--- src/rtl/fetch_pkg.sv ---
// Shared fetch/decode definitions: redirect-select encoding and fetch FSM states.
package fetch_pkg;

    localparam logic [1:0] NPC_SEQ = 2'd0;
    localparam logic [1:0] NPC_BR  = 2'd1;
    localparam logic [1:0] NPC_JMP = 2'd2;

    typedef enum logic [1:0] {
        BOOT  = 2'd0,
        RUN   = 2'd1,
        FLUSH = 2'd2
    } fetch_state_t;

    // Encoding 3 is reserved and behaves like sequential fetch.
    function automatic logic is_redirect(input logic [1:0] sel);
        return (sel == NPC_BR) || (sel == NPC_JMP);
    endfunction

endpackage

--- src/rtl/fetch_queue.sv ---
// Small synchronous FIFO with flush; head is read straight from the storage registers.
module fetch_queue #(
    parameter int DEPTH = 2,
    parameter int WIDTH = 32,
    localparam int CW = $clog2(DEPTH + 1)
) (
    input  logic             clk,
    input  logic             rst,
    input  logic             push,
    input  logic [WIDTH-1:0] push_data,
    input  logic             pop,
    input  logic             flush,
    output logic [CW-1:0]    count,
    output logic [WIDTH-1:0] head
);

    localparam int AW = $clog2(DEPTH);

    logic [WIDTH-1:0] mem_q [DEPTH];
    logic [AW-1:0]    wr_ptr_q;
    logic [AW-1:0]    rd_ptr_q;
    logic [CW-1:0]    count_q;
    logic             push_ok;
    logic             pop_ok;

    assign push_ok = push && (count_q != CW'(DEPTH));
    assign pop_ok  = pop && (count_q != '0);

    // DEPTH is a power of two, so the pointers wrap on their own.
    always_ff @(posedge clk or posedge rst) begin
        if (rst) begin
            wr_ptr_q <= '0;
            rd_ptr_q <= '0;
            count_q  <= '0;
        end else if (flush) begin
            wr_ptr_q <= '0;
            rd_ptr_q <= '0;
            count_q  <= '0;
        end else begin
            if (push_ok) begin
                wr_ptr_q <= wr_ptr_q + AW'(1);
            end
            if (pop_ok) begin
                rd_ptr_q <= rd_ptr_q + AW'(1);
            end
            count_q <= count_q + CW'(push_ok) - CW'(pop_ok);
        end
    end

    always_ff @(posedge clk) begin
        if (push_ok && !flush) begin
            mem_q[wr_ptr_q] <= push_data;
        end
    end

    assign head  = mem_q[rd_ptr_q];
    assign count = count_q;

endmodule

--- src/rtl/fetch_stage.sv ---
// Instruction fetch stage: PC, credit-limited imem requests, in-order response queue, redirect flush.
// Optional FETCH_STALL_CNT_EN adds the stall_cycles counter output.
module fetch_stage
    import fetch_pkg::*;
#(
    parameter int                    INST_BIT_WIDTH = 32,
    parameter int                    ADDR_WIDTH     = 32,
    parameter logic [ADDR_WIDTH-1:0] RESET_PC       = '0,
    parameter int                    PC_INC         = 4,
    parameter int                    QUEUE_DEPTH    = 2
) (
    input  logic                      clk,
    input  logic                      reset,
    input  logic [1:0]                nextpc_mux,
    input  logic [ADDR_WIDTH-1:0]     branch_target,
    input  logic [ADDR_WIDTH-1:0]     jump_target,
    output logic                      imem_req_valid,
    input  logic                      imem_req_ready,
    output logic [ADDR_WIDTH-1:0]     imem_addr,
    input  logic                      imem_rsp_valid,
    input  logic [INST_BIT_WIDTH-1:0] imem_rsp_data,
    output logic                      inst_valid,
    input  logic                      inst_ready,
    output logic [INST_BIT_WIDTH-1:0] inst,
    output logic [ADDR_WIDTH-1:0]     inst_pc
`ifdef FETCH_STALL_CNT_EN
    ,
    output logic [31:0]               stall_cycles
`endif
);

    localparam int CW  = $clog2(QUEUE_DEPTH + 1);
    localparam int IQW = INST_BIT_WIDTH + ADDR_WIDTH;

    fetch_state_t          state_q, state_d;
    logic [ADDR_WIDTH-1:0] pc_q, pc_d;
    logic [CW-1:0]         drop_q, drop_d;

    logic                  redirect;
    logic [ADDR_WIDTH-1:0] target;
    logic                  credit_ok;
    logic                  accept;
    logic [CW-1:0]         inflight;
    logic [CW-1:0]         inflight_after;
    logic                  rsp_keep;
    logic                  inst_pop;

    logic [CW-1:0]         iq_count;
    logic [IQW-1:0]        iq_head;
    logic [ADDR_WIDTH-1:0] pcq_head;

    assign redirect = (state_q != BOOT) && is_redirect(nextpc_mux);
    assign target   = (nextpc_mux == NPC_BR) ? branch_target : jump_target;

    // Queued plus outstanding never exceeds the queue size, so every response has a slot.
    assign credit_ok      = ({1'b0, iq_count} + {1'b0, inflight}) < (CW + 1)'(QUEUE_DEPTH);
    assign imem_req_valid = (state_q == RUN) && credit_ok && !redirect;
    assign imem_addr      = pc_q;
    assign accept         = imem_req_valid && imem_req_ready;

    assign inflight_after = inflight + CW'(accept) - CW'(imem_rsp_valid);

    assign rsp_keep = imem_rsp_valid && !redirect && (drop_q == '0);
    assign inst_pop = inst_valid && inst_ready;

    // Tags of outstanding requests; its occupancy is the in-flight count.
    fetch_queue #(
        .DEPTH (QUEUE_DEPTH),
        .WIDTH (ADDR_WIDTH)
    ) u_pc_fifo (
        .clk       (clk),
        .rst       (reset),
        .push      (accept),
        .push_data (pc_q),
        .pop       (imem_rsp_valid),
        .flush     (1'b0),
        .count     (inflight),
        .head      (pcq_head)
    );

    fetch_queue #(
        .DEPTH (QUEUE_DEPTH),
        .WIDTH (IQW)
    ) u_inst_queue (
        .clk       (clk),
        .rst       (reset),
        .push      (rsp_keep),
        .push_data ({imem_rsp_data, pcq_head}),
        .pop       (inst_pop),
        .flush     (redirect),
        .count     (iq_count),
        .head      (iq_head)
    );

    assign inst_valid = (iq_count != '0);
    assign inst       = inst_valid ? iq_head[IQW-1 -: INST_BIT_WIDTH] : '0;
    assign inst_pc    = inst_valid ? iq_head[ADDR_WIDTH-1:0] : '0;

    always_comb begin
        state_d = state_q;
        pc_d    = pc_q;
        drop_d  = drop_q;
        unique case (state_q)
            BOOT: begin
                state_d = RUN;
            end
            RUN: begin
                if (redirect) begin
                    pc_d    = target;
                    drop_d  = inflight_after;
                    state_d = (inflight_after != '0) ? FLUSH : RUN;
                end else if (accept) begin
                    pc_d = pc_q + ADDR_WIDTH'(PC_INC);
                end
            end
            FLUSH: begin
                // No requests here, so every outstanding response is wrong-path.
                if (redirect) begin
                    pc_d   = target;
                    drop_d = inflight_after;
                end else if (imem_rsp_valid && (drop_q != '0)) begin
                    drop_d = drop_q - CW'(1);
                end
                state_d = (drop_d == '0) ? RUN : FLUSH;
            end
            default: begin
                state_d = BOOT;
            end
        endcase
    end

    always_ff @(posedge clk or posedge reset) begin
        if (reset) begin
            state_q <= BOOT;
            pc_q    <= RESET_PC;
            drop_q  <= '0;
        end else begin
            state_q <= state_d;
            pc_q    <= pc_d;
            drop_q  <= drop_d;
        end
    end

`ifdef FETCH_STALL_CNT_EN
    logic [31:0] stall_q, stall_d;

    always_comb begin
        stall_d = stall_q;
        if (inst_ready && !inst_valid && (state_q != BOOT) && (stall_q != '1)) begin
            stall_d = stall_q + 32'd1;
        end
    end

    always_ff @(posedge clk or posedge reset) begin
        if (reset) begin
            stall_q <= '0;
        end else begin
            stall_q <= stall_d;
        end
    end

    assign stall_cycles = stall_q;
`endif

endmodule
--- config.mk ---
export PLATFORM = asap7
export DESIGN_NAME = fetch_stage
export DESIGN_NICKNAME = d
export VERILOG_FILES = /design/src/rtl/fetch_pkg.sv /design/src/rtl/fetch_queue.sv /design/src/rtl/fetch_stage.sv
export SDC_FILE = /design/constraint.sdc
export NUM_CORES = 1
export LEC_CHECK = 0
export CAP_MARGIN = 20
export CORE_MARGIN = 0.75
export CORE_UTILIZATION = 40
export CORNER = BC
export CTS_CLUSTER_DIAMETER = 25
export DETAILED_ROUTE_END_ITERATION = 10
export DONT_BUFFER_PORTS = 1
export GPL_ROUTABILITY_DRIVEN = 1
export GPL_TIMING_DRIVEN = 0
export SLEW_MARGIN = 20
export SYNTH_ARGS = -nofsm -noshare
export SYNTH_HDL_FRONTEND = slang
export SYNTH_SLANG_ARGS = --single-unit
--- constraint.sdc ---
# times in ps, capacitances in fF
create_clock -name clk -period 440 [get_ports clk]
set_input_delay 0 -clock clk [delete_from_list [all_inputs] [get_ports clk]]
set_output_delay 0 -clock clk [all_outputs]
set_load 0.5 [all_outputs]
==> metrics, run 1 <==
synthesized area=171 µm²; setup violators final=0; CP endpoint kind=register; Post-Route Setup TNS=0 ps; # fillers=2,130; max_cap viols=0; Ant. Diodes=0; Final ANT Viol Nets=0; via/cell ratio=6.84; CTS tree=built; WP buf/inv=3; max frequency=3720 MHz; IO Count=201; min Tclk post-route=268 ps; Yosys reg bits=236; Die Span Y=22.2 µm; final wirelength=4430 µm; CTS Root Cell=BUFx4; Pleak=129 nW; CTS buffer count=29; Most Frequent Cell on Critical Path=BUFx2; post-detail-place hpwl=2960 µm; GP Congestion=0.569; largest net degree at the start of global routing=45; RSZ-0062 raised after global routing=no; first drt pass iteration count=4; Die ar.=491 µm²; cell breakdown of the critical path=OR5x1 -> OR3x1 -> BUFx6f -> OR3x2 -> OR4x1 -> OA21x2 -> BUFx2 -> OAI21x1 -> BUFx2; critical path's top delay family=simple AND/OR/NAND/NOR gates; part of the cycle the worst path needs=61.0%; vias in the first global route=12,300; Clock transition at path regs=12 ps; drc violations=0; dominant cell type by area after synthesis=DFFHQNx1; sequential area share after synthesis=42.6%; Yosys Warn Count=1; Worst EP required=503 ps; Critical Path Max Stage Delay=52 ps; Port Buffers=0; Initial Util=40.3%; Layout Skew=6.94 ps; row count=76; max_slew headroom=46.9%; top cells by area, synth=DFFHQNx1, AO21x1, DFFASRHQNx1, NAND2x1, NOR2x1; Crit-path slowest cell=DFFASRHQNx1; Synth cell types=35; Die X=22.2 µm; final hold viol count=0; worst slew pin tran=170 ps; Slew Viols, Final=0; CTS sink cnt=236; fraction of layout cells with a size suffix above 1=45.1%; top-count cell post-synth=AO21x1; Nets=2,029; total power=4.93 mW; H-tree depth=1; Hold Path Class=in2async; total track usage=10.1%; PD cells=22,300 mW/mm²; Main synth FF type=DFFHQNx1; average size of a mapped cell=0.126 µm²; critical path class=reg2reg; number of DRC markers in iteration 0=272; Max IR drop VDD=0.00663 V; Vias=14,300; # resized after CTS=0; Synth Instances=1,350; WL/cell=2.12 µm; Area Overhead vs Synth=29.2%; Synth top area share=32.8%; GRT Residual Overflow=0; crit path launch type=register; WP data arrival=332 ps; Worst Path Max Fanout=10; Post-synth top cells=AO21x1, DFFHQNx1, NAND2x1, NOR2x1, INVx1; clock latency at the later pin of the worst-skew pair=77 ps; run status=complete, no violations; Longest Clk Path Bufs=3; first-pass GRT wire length=6410 µm; ys async rst share=18.6%; CORE AREA=423 µm²
-- cells in the final DEF (no fill, tap or decap), types with 5 or more instances in the layout --
| master | Yosys | layout |
|---|---|---|
| AND2x2 | 14 | 14 |
| AND3x1 | 41 | 41 |
| AO21x1 | 206 | 206 |
| AO22x1 | 13 | 13 |
| AO32x1 | 9 | 9 |
| AOI21x1 | 18 | 18 |
| BUFx2 | 72 | 588 |
| BUFx3 | 12 | 12 |
| BUFx6f | 15 | 15 |
| BUFx8 | 0 | 26 |
| DFFASRHQNx1 | 44 | 44 |
| DFFHQNx1 | 192 | 192 |
| INVx1 | 142 | 141 |
| NAND2x1 | 143 | 143 |
| NOR2x1 | 143 | 143 |
| OA211x2 | 71 | 71 |
| OA21x2 | 113 | 113 |
| OAI21x1 | 6 | 6 |
| OR2x2 | 11 | 11 |
| OR3x1 | 45 | 45 |
| OR4x1 | 8 | 8 |
| TIEHIx1 | 1 | 44 |
| XNOR2x2 | 5 | 5 |
-- flip-flops by register name (all words and copies together) (netlist names) --
signal and flops:
u_inst_queue.mem_q 128, u_pc_fifo.mem_q 64, imem_addr 32, drop_q 2, state_q 2, u_inst_queue.count 2, u_pc_fifo.count 2, u_inst_queue.rd_ptr_q 1
u_inst_queue.wr_ptr_q 1, u_pc_fifo.rd_ptr_q 1, u_pc_fifo.wr_ptr_q 1
-- kinds of logic after synthesis --
kind of cell	synth area share, %
flops	42.6
xor+xnor	0.845
compound gates	26.1
simple gates	21.7
buf+inv	8.74
other cells	0.0256
-- per-stage QoR --
stage	utilization, %	worst slack [ps]	hold WS [ps]	cells	cell area [µm²]
2_1_floorplan	-	216	3.58	1393	173
3_3_place_gp	41.8	203	3.73	1545	177
3_5_place_dp	41.8	202	3.84	1545	177
4_1_cts	49.0	173	-32.9	1914	207
5_1_grt	52.1	164	0.889	2096	221
6_report	52.1	172	2.34	2096	221
-- where the power goes --
group          internal (mW)  total, mW  leakage, nW  switching (mW)
clock                  0.383      0.682         5.75           0.299
combinational           1.28       2.39         89.5            1.11
sequential              1.54       1.86         33.5           0.314
-- final cells by class --
class                           instances  area [µm²]  area share [%]
Buffer                                101        8.72            3.95
Clock buffer                           47        6.78            3.07
Clock inverter                          2       0.146          0.0661
Inverter                              142        6.23            2.82
Multi-Input combinational cell        870        83.1            37.7
Sequential cell                       236        72.7            32.9
Tap cell                              152        4.43            2.01
Tie cell                               44        1.92           0.872
Timing Repair Buffer                  502        36.6            16.6
-- final timing paths --
| kind | endpoint | start | depth (start not counted) | slack, ps |
|---|---|---|---|---|
| min in group clk | imem_addr[8] | jump_target[8] | 7 | 6 |
| min reg2reg | u_pc_fifo.mem_q[0][10] | u_pc_fifo.mem_q[0][10] | 2 | 46 |
| max reg2reg | imem_addr[16] | imem_addr[4] | 9 | 172 |
| min | imem_addr[1] | reset | 6 | 2 |
| max | imem_addr[16] | imem_addr[4] | 9 | 172 |
| max in group asynchronous | imem_addr[23] | reset | 6 | 394 |
-- timing repair --
item                      CTS  global route
hold buffers              320           182
setup buffers               0             0
hold endpoints to repair  161            98
-- per-layer routing --
metal | GRT usage [%] | vias up | wire length, µm
M1 | - | 5607 | -
M4 | 3.56 | 144 | 479
M5 | 1.70 | 2 | 116
M7 | 0 | - | 0
M3 | 20.7 | 842 | 2160
M6 | 0 | 0 | 0
M2 | 23.5 | 7751 | 1680
-- worst min-delay path, delay by kind of cell --
family	cells	cell delay, ps
buffers and inverters	6	110
Note: power is estimated with default switching activity, not from simulation.
==> inputs of run 2 (changes only) <==
--- a/config.mk
+++ b/config.mk
@@ -5,6 +5,7 @@
 export SDC_FILE = /design/constraint.sdc
 export NUM_CORES = 1
 export LEC_CHECK = 0
+export ABC_AREA = 1
 export CAP_MARGIN = 20
 export CORE_MARGIN = 0.75
 export CORE_UTILIZATION = 40
==> constraint.sdc (replaced) <==
# times in ps, capacitances in fF
create_clock -name clk -period 240 [get_ports clk]
set_input_delay 0 -clock clk [delete_from_list [all_inputs] [get_ports clk]]
set_output_delay 0 -clock clk [all_outputs]
set_load 0.5 [all_outputs]
==> run 2 against run 1 <==
  * Sequential share of layout area decreased by 0.65 points
  * Flip-flop and latch count unchanged
  * Global-route usage increased by 0.25 points
  * Sequential power increased by 83%
  * Hold slack got worse by 0.45 ps
  * Synthesized cell count increased by 3.4%
==> metrics, run 2 <==
run status=complete, no violations; first drt pass iteration count=4; WL/cell=2.17 µm; Nets=2,096; cell breakdown of the critical path=INVx1 -> NAND2x1 -> AND3x1 -> NAND2x1 -> NOR2x1 -> BUFx2 -> BUFx2 -> NOR2x1 -> AO21x1; Yosys reg bits=236; Die Span Y=22.3 µm; setup violators final=0; critical path's top delay family=simple AND/OR/NAND/NOR gates; vias in the first global route=12,700; adder-cell share of the synthesized area=0%; average size of a mapped cell=0.124 µm²; H-tree depth=1; worst r2r src=u_inst_queue.count[1]; Area Overhead vs Synth=30.1%; Ant. Diodes=0; total track usage=10.4%; number of DRC markers in iteration 0=266; GRT Residual Overflow=0; Initial Util=40.6%; Synth cell types=36; largest net degree at the start of global routing=45; Die ar.=497 µm²; Layout Utilization=52.9%; fin cells=2,165; WP data arrival=302 ps; post-synthesis simple-gate area fraction=23.4%; # fillers=2,136; clock share of power=13.6%; Critical Path Max Stage Delay=52 ps; Longest Clk Path Bufs=3; Final ANT Viol Nets=0; max FFs per register=128; CP Capture Point=u_inst_queue.mem_q[0][18]; Main synth FF type=DFFHQNx1; Clock transition at path regs=13 ps; top cells by area, synth=DFFHQNx1, AO21x1, NOR2x1, DFFASRHQNx1, NAND2x1; first-pass GRT wire length=6720 µm; Yosys Warn Count=1; RR Endpoint=u_inst_queue.mem_q[0][18]; critical path class=reg2reg; FF-to-FF setup slack=5 ps; Post-Route Setup TNS=0 ps; CTS buffer count=28; crit path launch type=register; synthesized area=173 µm²; final hold viol count=0; part of the cycle the worst path needs=97.9%; FF/Latch Area=72.7 µm²; Max IR drop VDD=0.0126 V; max frequency=4260 MHz; crit path from=u_inst_queue.count[1]; internal power=5.49 mW; Gate power share=47.1%; min Tclk post-route=235 ps; worst slew pin tran=165 ps; Port Buffers=0; Hold Path Class=in2async; Die X=22.3 µm; Synth top area share=32.4%; largest family of logic cells by synthesized area=compound AO/OA/AOI/OAI gates; most frequent cells in the layout=BUFx2, AO21x1, NOR2x1, DFFHQNx1, INVx1; Synth Instances=1,396; WP buf/inv=3; sequential area share after synthesis=42.0%; final wirelength=4700 µm; fraction of layout cells with a size suffix above 1=42.2%; max_cap viols=0; PD cells=38,500 mW/mm²; ys async rst share=18.6%; Post-synth top cells=AO21x1, NOR2x1, DFFHQNx1, INVx1, NAND2x1; Slew Viols, Final=0; CORE AREA=426 µm²; XOR/XNOR share of the synthesized area=1.03%; Sequential Power Share=39.3%; Multi-input gate area=86.3 µm²; Vias=14,400; CTS sink cnt=236; dominant cell type by area after synthesis=DFFHQNx1; top-count cell post-synth=AO21x1; Pleak=130 nW; Worst R2R Path Depth=9; post-detail-place hpwl=3030 µm; sw frac=36.8%; IO Count=201; CTS tree=built; Net Switching=3.19 mW; CP endpoint kind=register; Worst EP required=307 ps; CTS Root Cell=BUFx4; clock latency at the later pin of the worst-skew pair=76 ps; complex-gate fraction of the synthesized area=25.4%; RSZ-0062 raised after global routing=yes; Layout Skew=6.16 ps; Worst Path Max Fanout=10; row count=76; drc violations=0; GP Congestion=0.592; max_slew headroom=48.3%; Top reg by flops=u_inst_queue.mem_q; Critical Path Stages=9; commonest non-fill, non-tap cell in the layout=BUFx2; Crit-path slowest cell=DFFASRHQNx1; placed insts=1,591; via/cell ratio=6.67
-- run 2: cell types whose count changed after synthesis, sizes merged, moves of 10 or more --
cell   previous run  this run
AO22             16         1
OR3              46         2
OA21            113        42
OAI21             6        23
INV             142       165
AND3             41        22
BUF             101        91
NOR2            143       234
AO21            206       266
AND2             14        30
-- run 2: per-layer routing --
metal / vias to the layer above / GRT usage [%] / wire [µm]
M7: - / 0 / 0
M1: 5680 / - / -
M6: 0 / 0 / 0
M3: 897 / 21.4 / 2280
M2: 7702 / 23.4 / 1760
M4: 154 / 3.49 / 490
M5: 0 / 2.20 / 164
-- run 2: cells by family after synthesis --
group | Yosys count
other | 1
and+or+nand+nor | 447
buffers and inverters | 256
xor gates and xnor gates | 11
DFF | 236
AOI/OAI and AO/OA | 445
-- run 2: stage by stage --
stage | power, mW | hold WS (ps) | setup WS [ps] | area (µm²)
after CTS | 8.48 | -41.4 | 0.841 | 211
after global routing | 9.00 | 2.01 | -6.54 | 225
after detailed placement | 7.12 | 3.85 | -9.28 | 179
after floorplan | 6.64 | 3.58 | 13.4 | 175
after global placement | 7.09 | 3.73 | -8.50 | 179
final | 8.67 | 1.89 | 5.16 | 225
-- run 2: timing repair --
item / in CTS / in global routing
hold endpoints to repair: 190 / 52
resized for setup: 6 / 20
hold buffers: 332 / 174
setup buffers: 5 / 13
pin swaps: 3 / 7
endpoints found under the setup margin: 62 / 164
-- run 2: layout make-up --
cell class	count	share of cell area (%)
buffer	91	3.22
clock buffer	48	2.89
clock inverter	2	0.0518
inverter	165	3.27
multi-input combinational	903	38.4
sequential	236	32.3
tap	152	1.97
tie	44	0.855
timing repair buffer	524	17.1
-- run 2: power by group through the flow --
stage	sequential, mW	combinational, mW	clock [mW]
after floorplan	3.40	3.24	0
after global placement	3.46	3.63	0
after detailed placement	3.47	3.65	0
after CTS	3.41	3.87	1.19
after global routing	3.45	4.30	1.25
final	3.41	4.08	1.18
-- run 2: worst min path at each step --
stage | start | end | slack, ps | cells past startpoint
after floorplan | imem_rsp_data[25] | u_inst_queue.mem_q[1][57] | 4 | 1
after global placement | imem_rsp_data[4] | u_inst_queue.mem_q[0][36] | 4 | 1
after detailed placement | imem_rsp_data[4] | u_inst_queue.mem_q[0][36] | 4 | 1
after CTS | jump_target[21] | imem_addr[21] | -41 | 4
after global routing | reset | drop_q[1] | 2 | 6
final | reset | drop_q[1] | 2 | 6
-- run 2: worst reg2reg max path, delay by kind of cell, from the launching register on --
family	cells	stage delay [ps]
AOI/OAI and AO/OA	1	17
buffers and inverters	3	77
DFF	1	52
and+or+nand+nor	5	82
==> inputs of run 3 (changes only) <==
--- a/config.mk
+++ b/config.mk
@@ -15,6 +15,7 @@
 export DONT_BUFFER_PORTS = 1
 export GPL_ROUTABILITY_DRIVEN = 1
 export GPL_TIMING_DRIVEN = 0
+export PLACE_DENSITY = 0.67
 export SLEW_MARGIN = 20
 export SYNTH_ARGS = -nofsm -noshare
 export SYNTH_HDL_FRONTEND = slang
==> run 3 against run 2 <==
  * Cell count barely moved
  * Global-route usage fell by 0.076 points
  * Setup slack worse by 0.30 ps
  * Wire length is 0.28% higher
  * Clock power increased by 11%
  * Non-clock buffer count down 1
==> metrics, run 3 (synthesized netlist as in run 2, its figures left out) <==
run status=complete, no violations; largest net degree at the start of global routing=45; PD cells=39,000 mW/mm²; RSZ-0062 raised after global routing=yes; post-detail-place hpwl=3000 µm; FF/Latch Area=72.7 µm²; total track usage=10.3%; GRT Residual Overflow=0; Worst R2R Path Depth=9; Critical Path Max Stage Delay=51 ps; max_cap viols=0; cell breakdown of the critical path=INVx1 -> NAND2x1 -> AND3x1 -> NAND2x1 -> NOR2x1 -> BUFx2 -> BUFx2 -> NOR2x1 -> AO21x1; max_slew headroom=49.6%; fin cells=2,164; max FFs per register=128; row count=76; first drt pass iteration count=4; Worst Path Max Fanout=10; WL/cell=2.18 µm; Die ar.=497 µm²; Clock transition at path regs=13 ps; WHS=1.15 ps; Critical Path Stages=9; Slew Viols, Final=0; total power=8.81 mW; Final ANT Viol Nets=0; drc violations=0; Vias=14,700; Area Overhead vs Synth=30.5%; # fillers=1,931; worst r2r src=u_inst_queue.count[1]; Ant. Diodes=0; critical path class=reg2reg; clock latency at the later pin of the worst-skew pair=76 ps; Port Buffers=0; RR Endpoint=u_inst_queue.mem_q[1][42]; FF-to-FF setup slack=5 ps; fraction of layout cells with a size suffix above 1=42.0%; Multi-input gate area=86.2 µm²; part of the cycle the worst path needs=98.0%; Longest Clk Path Bufs=3; Die X=22.3 µm; Hold Path Class=in2async; H-tree depth=1; Worst EP required=311 ps; most frequent cells in the layout=BUFx2, AO21x1, NOR2x1, DFFHQNx1, INVx1; max frequency=4250 MHz; Crit-path slowest cell=DFFASRHQNx1; CTS Root Cell=BUFx4; commonest non-fill, non-tap cell in the layout=BUFx2; CTS tree=built; via/cell ratio=6.81; Layout Utilization=53.0%; Placed Area=179 µm²; critical path's top delay family=simple AND/OR/NAND/NOR gates; setup violators final=0; first-pass GRT wire length=6680 µm; CP Capture Point=u_inst_queue.mem_q[1][42]; Pleak=131 nW; CP endpoint kind=register; number of DRC markers in iteration 0=253; Initial Util=40.6%; placed insts=1,591; CTS buffer count=28; crit path launch type=register; Design Area, Final=226 µm²; WP data arrival=306 ps; final hold viol count=0; Max IR drop VDD=0.0116 V; min Tclk post-route=235 ps; Top reg by flops=u_inst_queue.mem_q; Nets=2,095; WP buf/inv=3; vias in the first global route=12,600; GP Congestion=0.598; Die Span Y=22.3 µm; worst slew pin tran=161 ps; final wirelength=4710 µm; crit path from=u_inst_queue.count[1]; CORE AREA=426 µm²; IO Count=201; Layout Skew=6.40 ps; CTS sink cnt=236
[run 3: worst min path at each step]
| stage | to | slack, ps | from | cells past startpoint |
|---|---|---|---|---|
| after floorplan | u_inst_queue.mem_q[1][57] | 4 | imem_rsp_data[25] | 1 |
| after global placement | u_inst_queue.mem_q[0][35] | 4 | imem_rsp_data[3] | 1 |
| after detailed placement | u_inst_queue.mem_q[0][59] | 4 | imem_rsp_data[27] | 1 |
| after CTS | imem_addr[20] | -43 | jump_target[20] | 4 |
| after global routing | u_inst_queue.rd_ptr_q | 0.01 | inst_ready | 8 |
| final | state_q[1] | 1 | reset | 6 |
[run 3: worst register-to-register path: stages (launching register included)]
cell and delay [ps]:
DFFASRHQNx1 51, INVx1 14, NAND2x1 13, AND3x1 26, NAND2x1 16, NOR2x1 13, BUFx2 26, BUFx2 36
NOR2x1 18, AO21x1 17
[run 3: layout make-up]
type                            instances  share of cell area, %
Buffer                                 91                   3.18
Tie cell                               44                  0.853
Clock inverter                          4                  0.110
Multi-Input combinational cell        903                   38.2
Timing Repair Buffer                  523                   17.0
Sequential cell                       236                   32.2
Inverter                              165                   3.26
Clock buffer                           46                   3.21
Tap cell                              152                   1.96
[run 3: timing repair]
| action | CTS | global route |
|---|---|---|
| hold buffers | 332 | 174 |
| hold endpoints to repair | 195 | 61 |
| endpoints found under the setup margin | 67 | 173 |
| setup buffers | 4 | 13 |
| pin swaps | 0 | 3 |
| gates resized for setup | 5 | 20 |
[run 3: per-stage QoR]
step / worst slack, ps / TNS [ps]
global route: -3.49 / -36.5
CTS: -0.836 / -3.19
floorplan: 13.4 / 0
detailed placement: -5.68 / -24.1
global placement: -6.23 / -25.0
finish: 4.85 / 0
[run 3: metal layers]
| metal | GRT usage [%] | wire, µm |
|---|---|---|
| M2 | 23.0 | 1680 |
| M5 | 1.65 | 143 |
| M4 | 3.55 | 563 |
| M3 | 21.8 | 2320 |
| M7 | 0 | 0 |
| M6 | 0 | 0 |
[run 3: power breakdown]
| part | switching, mW | internal [mW] |
|---|---|---|
| logic | 2.06 | 2.02 |
| registers | 0.604 | 2.81 |
| clock network | 0.545 | 0.769 |
